## src/rtl/sw_debounce.sv

```systemverilog
// sw_debounce: per-channel two-flop synchroniser followed by a stable-level
// debouncer. A new level is accepted only after it has been seen at the
// synchroniser output for CNT_MAX consecutive edges. The block also produces
// one-cycle rise/fall pulses, a registered "something changed" flag and a
// wrapping count of cycles in which that flag was set.
//
// Parameter constraints: WIDTH in 1..10, CNT_MAX >= 1, 2**CNT_W > CNT_MAX-1.
module sw_debounce #(
    parameter int WIDTH   = 8,
    parameter int CNT_MAX = 500000,
    parameter int CNT_W   = 19
) (
    input  logic             CLOCK_50,
    input  logic             resetn,
    input  logic [WIDTH-1:0] sw_in,
    output logic [WIDTH-1:0] sw_clean,
    output logic [WIDTH-1:0] sw_rise,
    output logic [WIDTH-1:0] sw_fall,
    output logic             any_change,
    output logic [7:0]       event_count
);

    // Terminal count: reaching this value with a mismatch still present
    // means the new level has been stable long enough to accept.
    localparam logic [CNT_W-1:0] CNT_LAST = CNT_W'(CNT_MAX - 1);

    logic [WIDTH-1:0] sync1;
    logic [WIDTH-1:0] sync2;
    logic [WIDTH-1:0] db;
    logic [WIDTH-1:0] rise;
    logic [WIDTH-1:0] fall;
    logic [CNT_W-1:0] cnt     [WIDTH];
    logic [CNT_W-1:0] cnt_nxt [WIDTH];
    logic [WIDTH-1:0] accept;
    logic             any_q;
    logic [7:0]       evcnt;

    // Per-channel decision: restart on match, count on mismatch, accept at
    // the terminal count (counter goes back to zero on acceptance).
    always_comb begin
        for (int i = 0; i < WIDTH; i++) begin
            accept[i]  = 1'b0;
            cnt_nxt[i] = '0;
            if (sync2[i] != db[i]) begin
                if (cnt[i] == CNT_LAST) begin
                    accept[i] = 1'b1;
                end else begin
                    cnt_nxt[i] = cnt[i] + CNT_W'(1);
                end
            end
        end
    end

    // Two-flop synchroniser for the asynchronous switch lines.
    always_ff @(posedge CLOCK_50 or negedge resetn) begin
        if (!resetn) begin
            sync1 <= '0;
            sync2 <= '0;
        end else begin
            sync1 <= sw_in;
            sync2 <= sync1;
        end
    end

    // Debounced level, stability counters and one-cycle edge pulses.
    always_ff @(posedge CLOCK_50 or negedge resetn) begin
        if (!resetn) begin
            db   <= '0;
            rise <= '0;
            fall <= '0;
            for (int i = 0; i < WIDTH; i++) begin
                cnt[i] <= '0;
            end
        end else begin
            db   <= db ^ accept;
            rise <= accept & sync2;
            fall <= accept & ~sync2;
            for (int i = 0; i < WIDTH; i++) begin
                cnt[i] <= cnt_nxt[i];
            end
        end
    end

    // Change flag trails the pulses by one cycle; the event counter steps on
    // the same edge the flag goes high, once per cycle however many channels
    // changed, and wraps naturally at 8 bits.
    always_ff @(posedge CLOCK_50 or negedge resetn) begin
        if (!resetn) begin
            any_q <= 1'b0;
            evcnt <= '0;
        end else begin
            any_q <= |(rise | fall);
            if (|(rise | fall)) begin
                evcnt <= evcnt + 8'd1;
            end
        end
    end

    assign sw_clean    = db;
    assign sw_rise     = rise;
    assign sw_fall     = fall;
    assign any_change  = any_q;
    assign event_count = evcnt;

endmodule

```

## config.mk

```make
export PLATFORM = asap7
export DESIGN_NAME = sw_debounce
export DESIGN_NICKNAME = d
export VERILOG_FILES = /design/src/rtl/sw_debounce.sv
export SDC_FILE = /design/constraint.sdc
export NUM_CORES = 1
export LEC_CHECK = 0
export BUFFER_PORTS_ARGS = -buffer_cell BUFx3_ASAP7_75t_R
export CORE_ASPECT_RATIO = 2
export CORE_MARGIN = 1
export CORE_UTILIZATION = 40
export CORNER = TC
export DETAILED_ROUTE_END_ITERATION = 8
export GPL_TIMING_DRIVEN = 0
export HOLD_SLACK_MARGIN = 10.0
export PLACE_DENSITY = 0.65
export SLEW_MARGIN = 20
export SYNTH_ARGS = -nofsm -noshare
export SYNTH_HDL_FRONTEND = slang
export SYNTH_SLANG_ARGS = --single-unit
```

## constraint.sdc

```tcl
# times in ps, capacitances in fF
create_clock -name CLOCK_50 -period 290 [get_ports CLOCK_50]
set_input_delay 43.5 -clock CLOCK_50 [delete_from_list [all_inputs] [get_ports CLOCK_50]]
set_output_delay 43.5 -clock CLOCK_50 [all_outputs]
set_load 2 [all_outputs]
```

==> results of run 1 <==
-- layer usage --
metal	GRT usage (%)	wire length (um)	share of wire [%]	vias to the layer above
M6	0	0	0	0
M1	-	-	-	3493
M2	15.8	929	40	5175
M5	0.945	28	1.2	0
M3	13.8	1200	52	339
M4	1.17	146	6.3	17
M7	0	0	0	-
-- flip-flops by register name, indices dropped and copies added (netlist names) --
signal and cells:
sync2 8, any_change 1, event_count 8, sync1 8, sw_rise 8, sw_clean 8
cnt 152, sw_fall 8
-- tightest hold or removal path, stage by stage --
cell               delay [ps]
BUFx2_ASAP7_75t_R          15
BUFx2_ASAP7_75t_R          17
BUFx3_ASAP7_75t_R          16
BUFx2_ASAP7_75t_R          17
-- cells by family after synthesis --
| group | Yosys count | share of synthesized area, % |
|---|---|---|
| buffers and inverters | 105 | 3.81 |
| xor gates and xnor gates | 42 | 4.95 |
| DFF | 201 | 56.0 |
| and+or+nand+nor | 455 | 30.6 |
| other | 1 | 0.0322 |
| AOI/OAI and AO/OA | 56 | 4.62 |
-- worst max-delay path by stage --
stage,from,endpoint,slack [ps]
2_1_floorplan,cnt[39],cnt[55],-36
3_3_place_gp,cnt[39],cnt[55],-46
3_5_place_dp,cnt[39],cnt[55],-50
4_1_cts,cnt[3],cnt[16],-24
5_1_grt,cnt[4],cnt[16],-29
6_report,cnt[4],cnt[16],-22
-- area by class of cell --
cell class              count  area, um^2  area share [%]
clock buffers              17        4.23            2.47
multi-input cells         553        54.7            32.0
tie cells                 201        8.79            5.14
well taps                 192        5.60            3.27
inverters                  88        3.86            2.26
clock inverters             3       0.233           0.136
flip-flops and latches    201        76.2            44.5
plain buffers              16        1.49           0.869
repair buffers            172        16.0            9.33
-- cells in the final DEF (no fill, tap or decap), types with 37 or more instances in the layout --
| master | instances |
|---|---|
| DFFASRHQNx1_ASAP7_75t_R | 201 |
| TIEHIx1_ASAP7_75t_R | 201 |
| BUFx3_ASAP7_75t_R | 135 |
| AND3x1_ASAP7_75t_R | 129 |
| NAND2x1_ASAP7_75t_R | 101 |
| INVx1_ASAP7_75t_R | 87 |
| OR3x1_ASAP7_75t_R | 62 |
| BUFx2_ASAP7_75t_R | 39 |
| OR4x1_ASAP7_75t_R | 37 |
-- where the power goes --
group	switching (mW)	internal [mW]	total, mW
Combinational	0.0634	0.0421	0.106
Clock	0.275	0.306	0.582
Sequential	0.00694	0.483	0.490
-- through the flow --
stage,hold slack (ps),instance area (um^2)
final,12.5,171
after floorplan,22.3,145
after CTS,12.3,169
after detailed placement,47.1,155
after global routing,12.5,171
after global placement,46.8,154
-- timing repair --
action | 4_1_cts | 5_1_grt
pin swaps | 38 | 27
setup buffers | 74 | 28
hold buffers | 27 | 0
setup endpoints to repair | 59 | 45
hold endpoints to repair | 55 | 0
resized for setup | 17 | 5
==> impl_summary.log, run 1 <==
INFO  metric result_of_the_run = finished, violations left
INFO  metric violations = setup timing
INFO  metric postSynthRegisterBits = 201
INFO  metric crit_family = simple AND/OR/NAND/NOR gates
INFO  metric drc = 0
INFO  metric total_power = roughly 1.2 mW
INFO  metric fill_cells = 1,640
INFO  metric worst_ir_drop_vdd = roughly 4.7 mV
INFO  metric r2r-end = cnt[16]
INFO  metric place.detailed.hpwl = 1530 um
INFO  metric row_count = 96
INFO  metric slew_headroom = 29.6%
INFO  metric vias = 9,024
INFO  metric clock_sink_count = 201
INFO  metric cts.clk_slew.worst_paths = 20 ps
INFO  metric first_pass_grt_wire_length = 3850 um
INFO  metric layout_min_cycle_time = around 310 ps
INFO  metric ctsRootBufferMaster = BUFx8_ASAP7_75t_R
INFO  metric reg2regPathDepth = 6
INFO  metric vias_in_the_first_global_route = 8,488
INFO  metric area_growth = 25.8%
INFO  metric detail-route-antenna-nets = 0
INFO  metric routed_wire_length = 2300 um
INFO  metric worst_setup_path_start_kind = register
INFO  metric cell_count_along_the_critical_path = 6
INFO  metric worst_slew_pin_slew = ~230 ps
INFO  metric post_layout_nonfiller_instances = 1,443
INFO  metric gr-total-overflow = 0
INFO  metric clk-insertion-delay-late = approximately 80 ps
INFO  metric post-synth-top-count-cell = DFFASRHQNx1_ASAP7_75t_R
INFO  metric critPathMostFrequentCell = OR5x1_ASAP7_75t_R
INFO  metric area_of_the_mapped_netlist = 136 um^2
INFO  metric r2r_slack = -22 ps
INFO  metric slowest_stage = DFFASRHQNx1_ASAP7_75t_R
INFO  metric fp.dieArea = 422 um^2
INFO  metric min_path_cells = 4
INFO  metric first_pass_iters = 3
INFO  metric floorplan.initialDensity = 40.5%
INFO  metric finalHoldViolCount = 0
INFO  metric powerDensity = 6880 nW/um^2
INFO  metric ys.warnings.count = 1
INFO  metric max_freq = between 3000 and 4000 MHz
INFO  metric synth_top_flop_cell = DFFASRHQNx1_ASAP7_75t_R
INFO  metric crit_path_max_incr_delay = 64 ps
INFO  metric async_reset_ff_share = 100%
INFO  metric dpl.cell_count = about 1,300
INFO  metric via_per_inst = 6.25
INFO  metric cp_cell_sequence = OR5x1 -> OR5x1 -> BUFx6f -> OR3x1 -> XOR2x2 -> AND2x2
INFO  metric syn_area_per_cell = between 0.15 and 0.2 um^2
INFO  metric io_pins = 43
INFO  metric leakage = 131 nW
INFO  metric maximum_fanout_along_the_worst_path = 4
INFO  metric total_number_of_nets_in_the_final_design = 1,255
INFO  metric synth_seq_area_share = 56.0%
INFO  metric yosysUniqueCellTypes = 26
INFO  metric min-delay-path-class = primary input to register
INFO  metric die_w = 15.0 um
INFO  metric timing.clock.skew = 8.05 ps
INFO  metric setup_ws = -22.2 ps
INFO  metric min-delay-start = sw_in[4]
INFO  metric detail_route.wl_per_cell = between 1.5 and 2 um
INFO  metric reg_to_reg_critical_path_startpoint = cnt[4]
INFO  metric synth_top_cells_by_area = DFFASRHQNx1_ASAP7_75t_R 56%, AND3x1_ASAP7_75t_R 8.3%, NAND2x1_ASAP7_75t_R 6.5%
INFO  metric clock_tree.htree_level_count = 1
INFO  metric first_iter_violations = ~260
INFO  metric yosys.area.top_type = DFFASRHQNx1_ASAP7_75t_R
INFO  metric gp_routability_congestion = roughly 0.55
INFO  metric drive_gt1_share = 27.4%
INFO  metric antenna-diode-count = 0
INFO  metric part_of_the_cycle_the_worst_path_needs = 108%
INFO  metric setup_repair_after_global_routing_missed_its_margin = yes
INFO  metric dieHeight = 28.1 um
INFO  metric worst-setup-path-type = register to register
INFO  metric dp_worst_setup_slack = -50.4 ps
INFO  metric finish.utilization = 50.9%
INFO  metric final-max-slew-violation-count = 0
INFO  metric final-setup-viol-count = 17
INFO  metric tritoncts = done
INFO  metric worst_hold_path.endpoint = sync1[4]
INFO  metric worstPathBufferInverterCount = 1
INFO  metric drv_cap = 0
INFO  metric syn-instance-count = 860
INFO  metric all_layer_global_routing_usage = 6.49%
INFO  metric numCtsBuffers = 12
INFO  metric io_buffers = 42
INFO  metric worst_path_arrival_time = 375 ps
INFO  metric placeableCoreArea = 336 um^2
INFO  metric post-synth-top-area-fraction = a little under three fifths
INFO  metric crit_path_end_kind = register
INFO  metric cts_max_path_buffers = 3
INFO  metric pin_count_of_the_biggest_net_entering_global_routing = 80
INFO  metric synth_common_cells = 201 x DFFASRHQNx1_ASAP7_75t_R, 129 x AND3x1_ASAP7_75t_R, 101 x NAND2x1_ASAP7_75t_R, 88 x INVx1_ASAP7_75t_R, 64 x OR3x1_ASAP7_75t_R
INFO  metric cp_data_required_time = 353 ps
INFO  metric fin_tns_setup = -135 ps
Power figures use the tool's default switching activity.
==> inputs of run 2 (changes only) <==
--- a/config.mk
+++ b/config.mk
@@ -8,12 +8,12 @@
 export BUFFER_PORTS_ARGS = -buffer_cell BUFx3_ASAP7_75t_R
 export CORE_ASPECT_RATIO = 2
 export CORE_MARGIN = 1
-export CORE_UTILIZATION = 40
+export CORE_UTILIZATION = 55
 export CORNER = TC
 export DETAILED_ROUTE_END_ITERATION = 8
 export GPL_TIMING_DRIVEN = 0
 export HOLD_SLACK_MARGIN = 10.0
-export PLACE_DENSITY = 0.65
+export PLACE_DENSITY = 0.82
 export SLEW_MARGIN = 20
 export SYNTH_ARGS = -nofsm -noshare
 export SYNTH_HDL_FRONTEND = slang
==> run 2 against run 1 <==
Compared with the run above:
- the flow still finishes with violations (setup timing)
- total power is 2.5% higher
- sequential power hardly changed
- combinational power hardly changed
- critical endpoint is now cnt[151]
- largest power group unchanged
==> impl_summary.log, run 2 (synthesis results as in run 1) <==
INFO  metric floorplan.initialDensity = 55.5% (+15 points)
INFO  metric cp_data_required_time = 350 ps (-2 ps)
INFO  metric dieHeight = 24.2 um (-14%)
INFO  metric powerDensity = 7070 nW/um^2 (+2.8%)
INFO  metric min-delay-path-class = primary input to async pin
INFO  metric io_pins = 43 (unchanged)
INFO  metric post-route-cell-area = 171 um^2 (-0.27%)
INFO  metric hold_slack = 14.4 ps (+1.94 ps)
INFO  metric slew_headroom = 23.3% (-6.3 points)
INFO  metric crit_family = simple AND/OR/NAND/NOR gates
INFO  metric part_of_the_cycle_the_worst_path_needs = 103% (-4.4 points)
INFO  metric slowest_stage = DFFASRHQNx1_ASAP7_75t_R
INFO  metric vias_in_the_first_global_route = 8,746 (+3.0%)
INFO  metric first_iter_violations = 198 (-22%)
INFO  metric final-setup-viol-count = 14 (-3)
INFO  metric worst_path_arrival_time = 360 ps (-15 ps)
INFO  metric layout_min_cycle_time = 299 ps (-12.7 ps)
INFO  metric finish.utilization = 69.6% (+19 points)
INFO  metric drv_cap = 0 (unchanged)
INFO  metric clk-insertion-delay-late = 79 ps (about the same)
INFO  metric timing.clock.skew = 6.06 ps (-1.99 ps)
INFO  metric cell_count_along_the_critical_path = 6 (unchanged)
INFO  metric crit_path_end_kind = register
INFO  metric worstPathBufferInverterCount = 1 (unchanged)
INFO  metric gr-total-overflow = 0 (unchanged)
INFO  metric fin_tns_setup = -75.1 ps (+59.6 ps)
INFO  metric numCtsBuffers = 12 (unchanged)
INFO  metric drive_gt1_share = 27.6% (+0.22 points)
INFO  metric worst_slew_pin_slew = 245 ps (+20.3 ps)
INFO  metric cts.clk_slew.worst_paths = 17 ps (-2 ps)
INFO  metric drc = 0 (unchanged)
INFO  metric first_pass_grt_wire_length = 4040 um (+5.0%)
INFO  metric worst-setup-path-type = register to register
INFO  metric max_freq = 3340 MHz (+4.2%)
INFO  metric ctsRootBufferMaster = BUFx8_ASAP7_75t_R
INFO  metric maximum_fanout_along_the_worst_path = 7 (+3)
INFO  metric io_buffers = 42 (unchanged)
INFO  metric tritoncts = done
INFO  metric vias = 9,407 (+4.2%)
INFO  metric detail_route.wl_per_cell = 1.72 um (+8.0%)
INFO  metric reg2regPathDepth = 6 (unchanged)
INFO  metric regMostFlops = cnt
INFO  metric all_layer_global_routing_usage = 9.10% (+2.6 points)
INFO  metric first_pass_iters = 4 (+1)
INFO  metric finalHoldViolCount = 0 (unchanged)
INFO  metric crit_path_max_incr_delay = 63 ps (about the same)
INFO  metric worst_ir_drop_vdd = 10.8 mV (+130%)
INFO  metric total_number_of_nets_in_the_final_design = 1,257 (+0.16%)
INFO  metric antenna-diode-count = 0 (unchanged)
INFO  metric routed_wire_length = 2440 um (+5.9%)
INFO  metric register_area = 76.2 um^2 (unchanged)
INFO  metric clock_tree.htree_level_count = 1 (unchanged)
INFO  metric r2r_slack = -9 ps (+13 ps)
INFO  metric result_of_the_run = finished, violations left
INFO  metric setup_ws = -9.45 ps (+12.7 ps)
INFO  metric die_w = 13.1 um (-13%)
INFO  metric worst_setup_path_endpoint = cnt[151]
INFO  metric leakage = 131 nW (-0.15%)
INFO  metric place.detailed.hpwl = 1590 um (+4.2%)
INFO  metric area_used_by_multi_input_combinational_logic = 54.9 um^2 (+0.24%)
INFO  metric pin_count_of_the_biggest_net_entering_global_routing = 78 (-2.5%)
INFO  metric cp-startpoint = cnt[133]
INFO  metric fill_cells = 1,072 (-35%)
INFO  metric placeableCoreArea = 245 um^2 (-27%)
INFO  metric dpl_cell_area = 154 um^2 (-0.53%)
INFO  metric area_growth = 25.5%
INFO  metric largest_reg_flops = 152 (unchanged)
INFO  metric via_per_inst = 6.64 (+6.2%)
INFO  metric critPathMostFrequentCell = OR4x1_ASAP7_75t_R
INFO  metric detail-route-antenna-nets = 0 (unchanged)
INFO  metric fp.dieArea = 318 um^2 (-25%)
INFO  metric gp_routability_congestion = 0.531 (-2.9%)
INFO  metric setup_repair_after_global_routing_missed_its_margin = yes
INFO  metric cp_cell_sequence = OR5x1 -> OR4x1 -> BUFx6f -> OR4x1 -> XOR2x2 -> AND2x2
INFO  metric clock_sink_count = 201 (unchanged)
INFO  metric r2r-end = cnt[151]
INFO  metric violations = setup timing
INFO  metric mostFrequentLayoutCells = 201 x DFFASRHQNx1_ASAP7_75t_R, 201 x TIEHIx1_ASAP7_75t_R, 144 x BUFx3_ASAP7_75t_R
INFO  metric final-max-slew-violation-count = 0 (unchanged)
INFO  metric row_count = 82 (-15%)
INFO  metric reg_to_reg_critical_path_startpoint = cnt[133]
INFO  metric cts_max_path_buffers = 3 (unchanged)
INFO  metric worst_setup_path_start_kind = register
run 2: worst reg2reg max path, stage by stage (launching register included):
cell	delay (ps)
DFFASRHQNx1_ASAP7_75t_R	63
OR5x1_ASAP7_75t_R	56
OR4x1_ASAP7_75t_R	42
BUFx6f_ASAP7_75t_R	24
OR4x1_ASAP7_75t_R	41
XOR2x2_ASAP7_75t_R	36
AND2x2_ASAP7_75t_R	19
run 2: stage by stage:
step	instances	power, mW	setup slack, ps
after detailed placement	1268	0.587	-48.0
after global placement	1266	0.581	-45.7
after CTS	1388	1.21	-18.6
after floorplan	1060	0.559	-36.3
final	1416	1.21	-9.45
after global routing	1416	1.24	-19.1
run 2: timing repair:
item | 4_1_cts | 5_1_grt
pin swaps | 41 | 35
resized for setup | 15 | 1
endpoints found under the hold margin | 59 | 0
endpoints found under the setup margin | 61 | 61
setup buffers | 74 | 33
hold buffers | 27 | 0
run 2: worst min-delay path by stage:
stage | endpoint | slack (ps) | depth (start not counted)
6_report | cnt[12] | 14 | 4
5_1_grt | sync1[1] | 10 | 4
4_1_cts | sync1[1] | 11 | 4
3_5_place_dp | sync2[5] | 47 | 1
3_3_place_gp | sync2[3] | 47 | 1
2_1_floorplan | any_change | 22 | 0
run 2: layer usage:
| layer | up-vias | routed length (um) | global-route usage, % |
|---|---|---|---|
| M7 | - | 0 | 0 |
| M6 | 0 | 0 | 0 |
| M5 | 0 | 31 | 1.43 |
| M4 | 24 | 212 | 1.35 |
| M3 | 550 | 1350 | 20.4 |
| M2 | 5337 | 849 | 21.0 |
| M1 | 3496 | - | - |
run 2: area by class of cell:
class	count	share of cell area [%]
Tie cell	201	5.15
Tap cell	164	2.80
Clock inverter	1	0.205
Clock buffer	18	2.67
Inverter	88	2.26
Timing Repair Buffer	177	9.44
Sequential cell	201	44.7
Buffer	13	0.649
Multi-Input combinational cell	553	32.2
run 2: where the power goes:
group	switching, mW	total (mW)	internal [mW]
sequential	0.00715	0.490	0.483
clock	0.276	0.608	0.332
combinational	0.0649	0.108	0.0431
==> inputs of run 3 (changes only) <==
--- a/config.mk
+++ b/config.mk
@@ -7,7 +7,7 @@
 export LEC_CHECK = 0
 export BUFFER_PORTS_ARGS = -buffer_cell BUFx3_ASAP7_75t_R
 export CORE_ASPECT_RATIO = 2
-export CORE_MARGIN = 1
+export CORE_MARGIN = 2.5
 export CORE_UTILIZATION = 55
 export CORNER = TC
 export DETAILED_ROUTE_END_ITERATION = 8
==> run 3 against run 2 <==
Compared with the run above:
- via count down 2.0%
- critical path depth down 1
- largest power group unchanged
- clock skew up 2.2 ps
- sequential share of layout area down 0.076 points
- utilization up 0.98 points
- the flow still finishes with violations (setup timing)
- highest routed layer unchanged
- cell count down 0.14%
==> impl_summary.log, run 3 (synthesis results as in run 1) <==
INFO  metric gp_routability_congestion = 0.525 (-1.0%)
INFO  metric place.detailed.hpwl = 1700 um (+6.7%)
INFO  metric worst_ir_drop_vdd = 8.48 mV (-22%)
INFO  metric routed_wire_length = 2450 um (+0.49%)
INFO  metric cp_cell_sequence = OR5x2 -> OR4x1 -> OR4x1 -> XOR2x2 -> AND2x2
INFO  metric powerDensity = 7090 nW/um^2 (+0.24%)
INFO  metric worstPathBufferInverterCount = 0 (-1)
INFO  metric via_per_inst = 6.52 (-1.9%)
INFO  metric drv_cap = 0 (unchanged)
INFO  metric worst_setup_path_endpoint = cnt[128]
INFO  metric detail-route-antenna-nets = 0 (unchanged)
INFO  metric regMostFlops = cnt
INFO  metric largest_reg_flops = 152 (unchanged)
INFO  metric hold_slack = 12.3 ps (-2.12 ps)
INFO  metric floorplan.initialDensity = 56.2% (+0.69 points)
INFO  metric area_used_by_multi_input_combinational_logic = 54.7 um^2 (-0.24%)
INFO  metric worst_setup_path_start_kind = register
INFO  metric ctsRootBufferMaster = BUFx8_ASAP7_75t_R
INFO  metric reg2regPathDepth = 5 (-1)
INFO  metric final-max-slew-violation-count = 0 (unchanged)
INFO  metric reg_to_reg_critical_path_startpoint = cnt[116]
INFO  metric finalHoldViolCount = 0 (unchanged)
INFO  metric pin_count_of_the_biggest_net_entering_global_routing = 78 (unchanged)
INFO  metric clk-insertion-delay-late = 82 ps (+3 ps)
INFO  metric crit_path_end_kind = register
INFO  metric r2r-end = cnt[128]
INFO  metric part_of_the_cycle_the_worst_path_needs = 108% (+4.6 points)
INFO  metric first_iter_violations = 189 (-4.5%)
INFO  metric fill_cells = 1,187 (+11%)
INFO  metric worst_path_arrival_time = 375 ps (+16 ps)
INFO  metric cp-startpoint = cnt[116]
INFO  metric row_count = 81 (-1.2%)
INFO  metric seq_power_share = 40.4% (-0.2 points)
INFO  metric min_path_cells = 4
INFO  metric drive_gt1_share = 27.5% (-0.16 points)
INFO  metric setup_repair_after_global_routing_missed_its_margin = yes
INFO  metric power.share.clock = 50.6% (+0.2 points)
INFO  metric area_growth = 25.7%
INFO  metric cts_max_path_buffers = 3 (unchanged)
INFO  metric fp.dieArea = 439 um^2 (+38%)
INFO  metric cellInternalPower = 0.842 mW (-1.8%)
INFO  metric timing.clock.skew = 8.28 ps (+2.23 ps)
INFO  metric total_number_of_nets_in_the_final_design = 1,256 (-0.080%)
INFO  metric critPathMostFrequentCell = OR4x1_ASAP7_75t_R
INFO  metric dieHeight = 27.2 um (+12%)
INFO  metric r2r_slack = -23 ps (-13 ps)
INFO  metric io_buffers = 42 (unchanged)
INFO  metric power_frac_comb = 9.0% (about the same)
INFO  metric first_pass_grt_wire_length = 4030 um (-0.15%)
INFO  metric numCtsBuffers = 12 (unchanged)
INFO  metric first_pass_iters = 4 (unchanged)
INFO  metric maximum_fanout_along_the_worst_path = 6 (-1)
INFO  metric clock_sink_count = 201 (unchanged)
INFO  metric all_layer_global_routing_usage = 6.57% (-2.5 points)
INFO  metric final-setup-viol-count = 24 (+10)
INFO  metric antenna-diode-count = 0 (unchanged)
INFO  metric cell_count_along_the_critical_path = 5 (-1)
INFO  metric placeableCoreArea = 242 um^2 (-1.2%)
INFO  metric tritoncts = done
INFO  metric register_area = 76.2 um^2 (unchanged)
INFO  metric gr-total-overflow = 0 (unchanged)
INFO  metric mostFrequentLayoutCells = 201 x DFFASRHQNx1_ASAP7_75t_R, 201 x TIEHIx1_ASAP7_75t_R, 133 x BUFx3_ASAP7_75t_R
INFO  metric dpl.cell_count = 1,266 (-0.16%)
INFO  metric clock_tree.htree_level_count = 1 (unchanged)
INFO  metric cts.clk_slew.worst_paths = 20 ps (+3 ps)
INFO  metric min-delay-path-class = primary input to register
INFO  metric vias_in_the_first_global_route = 8,705 (-0.47%)
INFO  metric crit_path_max_incr_delay = 71 ps (+8 ps)
INFO  metric worst_slew_pin_slew = 167 ps (-78.0 ps)
INFO  metric post_layout_nonfiller_instances = 1,414 (-0.14%)
INFO  metric max_freq = 3200 MHz (-4.2%)
INFO  metric setup_ws = -22.7 ps (-13.2 ps)
INFO  metric violations = setup timing
INFO  metric leakage = 131 nW (+0.35%)
INFO  metric slew_headroom = 47.7% (+24 points)
INFO  metric cp_data_required_time = 353 ps (+2 ps)
INFO  metric detail_route.wl_per_cell = 1.73 um (+0.63%)
INFO  metric power_switching = 0.369 mW (+5.9%)
INFO  metric netSwitchingFraction = 30.5% (+1.6 points)
INFO  metric slowest_stage = DFFASRHQNx1_ASAP7_75t_R
INFO  metric die_w = 16.1 um (+23%)
INFO  metric worst-setup-path-type = register to register
INFO  metric drc = 0 (unchanged)
INFO  metric result_of_the_run = finished, violations left
INFO  metric vias = 9,215 (-2.0%)
INFO  metric layout_min_cycle_time = 313 ps (+13.2 ps)
INFO  metric io_pins = 43 (unchanged)
INFO  metric crit_family = simple AND/OR/NAND/NOR gates
[run 3: cell types whose count changed in the layout (fill, tap and decap cells not counted), moves of 2 or more]
cell                 previous run  this run
BUFx6f_ASAP7_75t_R              6         8
BUFx3_ASAP7_75t_R             144       133
INVx5_ASAP7_75t_R               0         2
BUFx2_ASAP7_75t_R              38        42
BUFx8_ASAP7_75t_R               6         4
BUFx16f_ASAP7_75t_R            10        12
[run 3: repair_timing]
item                                    4_1_cts  5_1_grt
endpoints found under the setup margin       61       54
setup buffers                                76       24
pin swaps                                    31       31
resized for setup                            12        4
hold buffers                                 30        1
endpoints found under the hold margin        58        1
[run 3: power groups by stage]
| stage | registers [mW] | logic (mW) | clock network, mW |
|---|---|---|---|
| after global routing | 0.489 | 0.116 | 0.641 |
| after CTS | 0.490 | 0.103 | 0.619 |
| after floorplan | 0.507 | 0.0518 | 0 |
| after global placement | 0.509 | 0.0732 | 0 |
| final | 0.489 | 0.110 | 0.613 |
| after detailed placement | 0.509 | 0.0781 | 0 |
[run 3: routing by layer]
| metal | vias up | share of wire [%] | track usage (%) | routed length [um] |
|---|---|---|---|---|
| M1 | 3495 | - | - | - |
| M2 | 5296 | 34 | 13.3 | 836 |
| M3 | 402 | 58 | 15.9 | 1420 |
| M4 | 22 | 6.7 | 1.10 | 165 |
| M5 | 0 | 1.4 | 1.11 | 34 |
| M6 | 0 | 0 | 0 | 0 |
| M7 | - | 0 | 0 | 0 |
[run 3: how the worst min path moves through the flow]
stage / startpoint / to / slack, ps
finish: sw_in[0] / sync1[0] / 12
CTS: sw_in[7] / sync1[7] / 12
detailed placement: sw_in[2] / sync1[2] / 48
global route: sw_in[7] / sync1[7] / 12
global placement: sync1[1] / sync2[1] / 47
floorplan: resetn / any_change / 22
[run 3: worst min-delay path: cells and delay by family]
family / cells / cell delay [ps]
buffers and inverters: 4 / 65
[run 3: per-stage QoR]
step / utilization, % / worst slack, ps / total power [mW] / area (um^2) / setup TNS, ps
floorplan: - / -36.3 / 0.559 / 145 / -478
global placement: 63.3 / -46.6 / 0.582 / 153 / -1155
detailed placement: 63.7 / -49.6 / 0.587 / 154 / -1185
CTS: 69.6 / -38.0 / 1.21 / 169 / -380
global route: 70.6 / -32.2 / 1.25 / 171 / -423
finish: 70.6 / -22.7 / 1.21 / 171 / -233
[run 3: cell type report]
cell class | count | share of cell area, %
inverter | 88 | 2.26
buffer | 13 | 0.640
tie | 201 | 5.14
clock buffer | 15 | 2.42
clock inverter | 5 | 0.469
multi-input combinational | 553 | 32.0
tap | 162 | 2.76
sequential | 201 | 44.6
timing repair buffer | 176 | 9.70
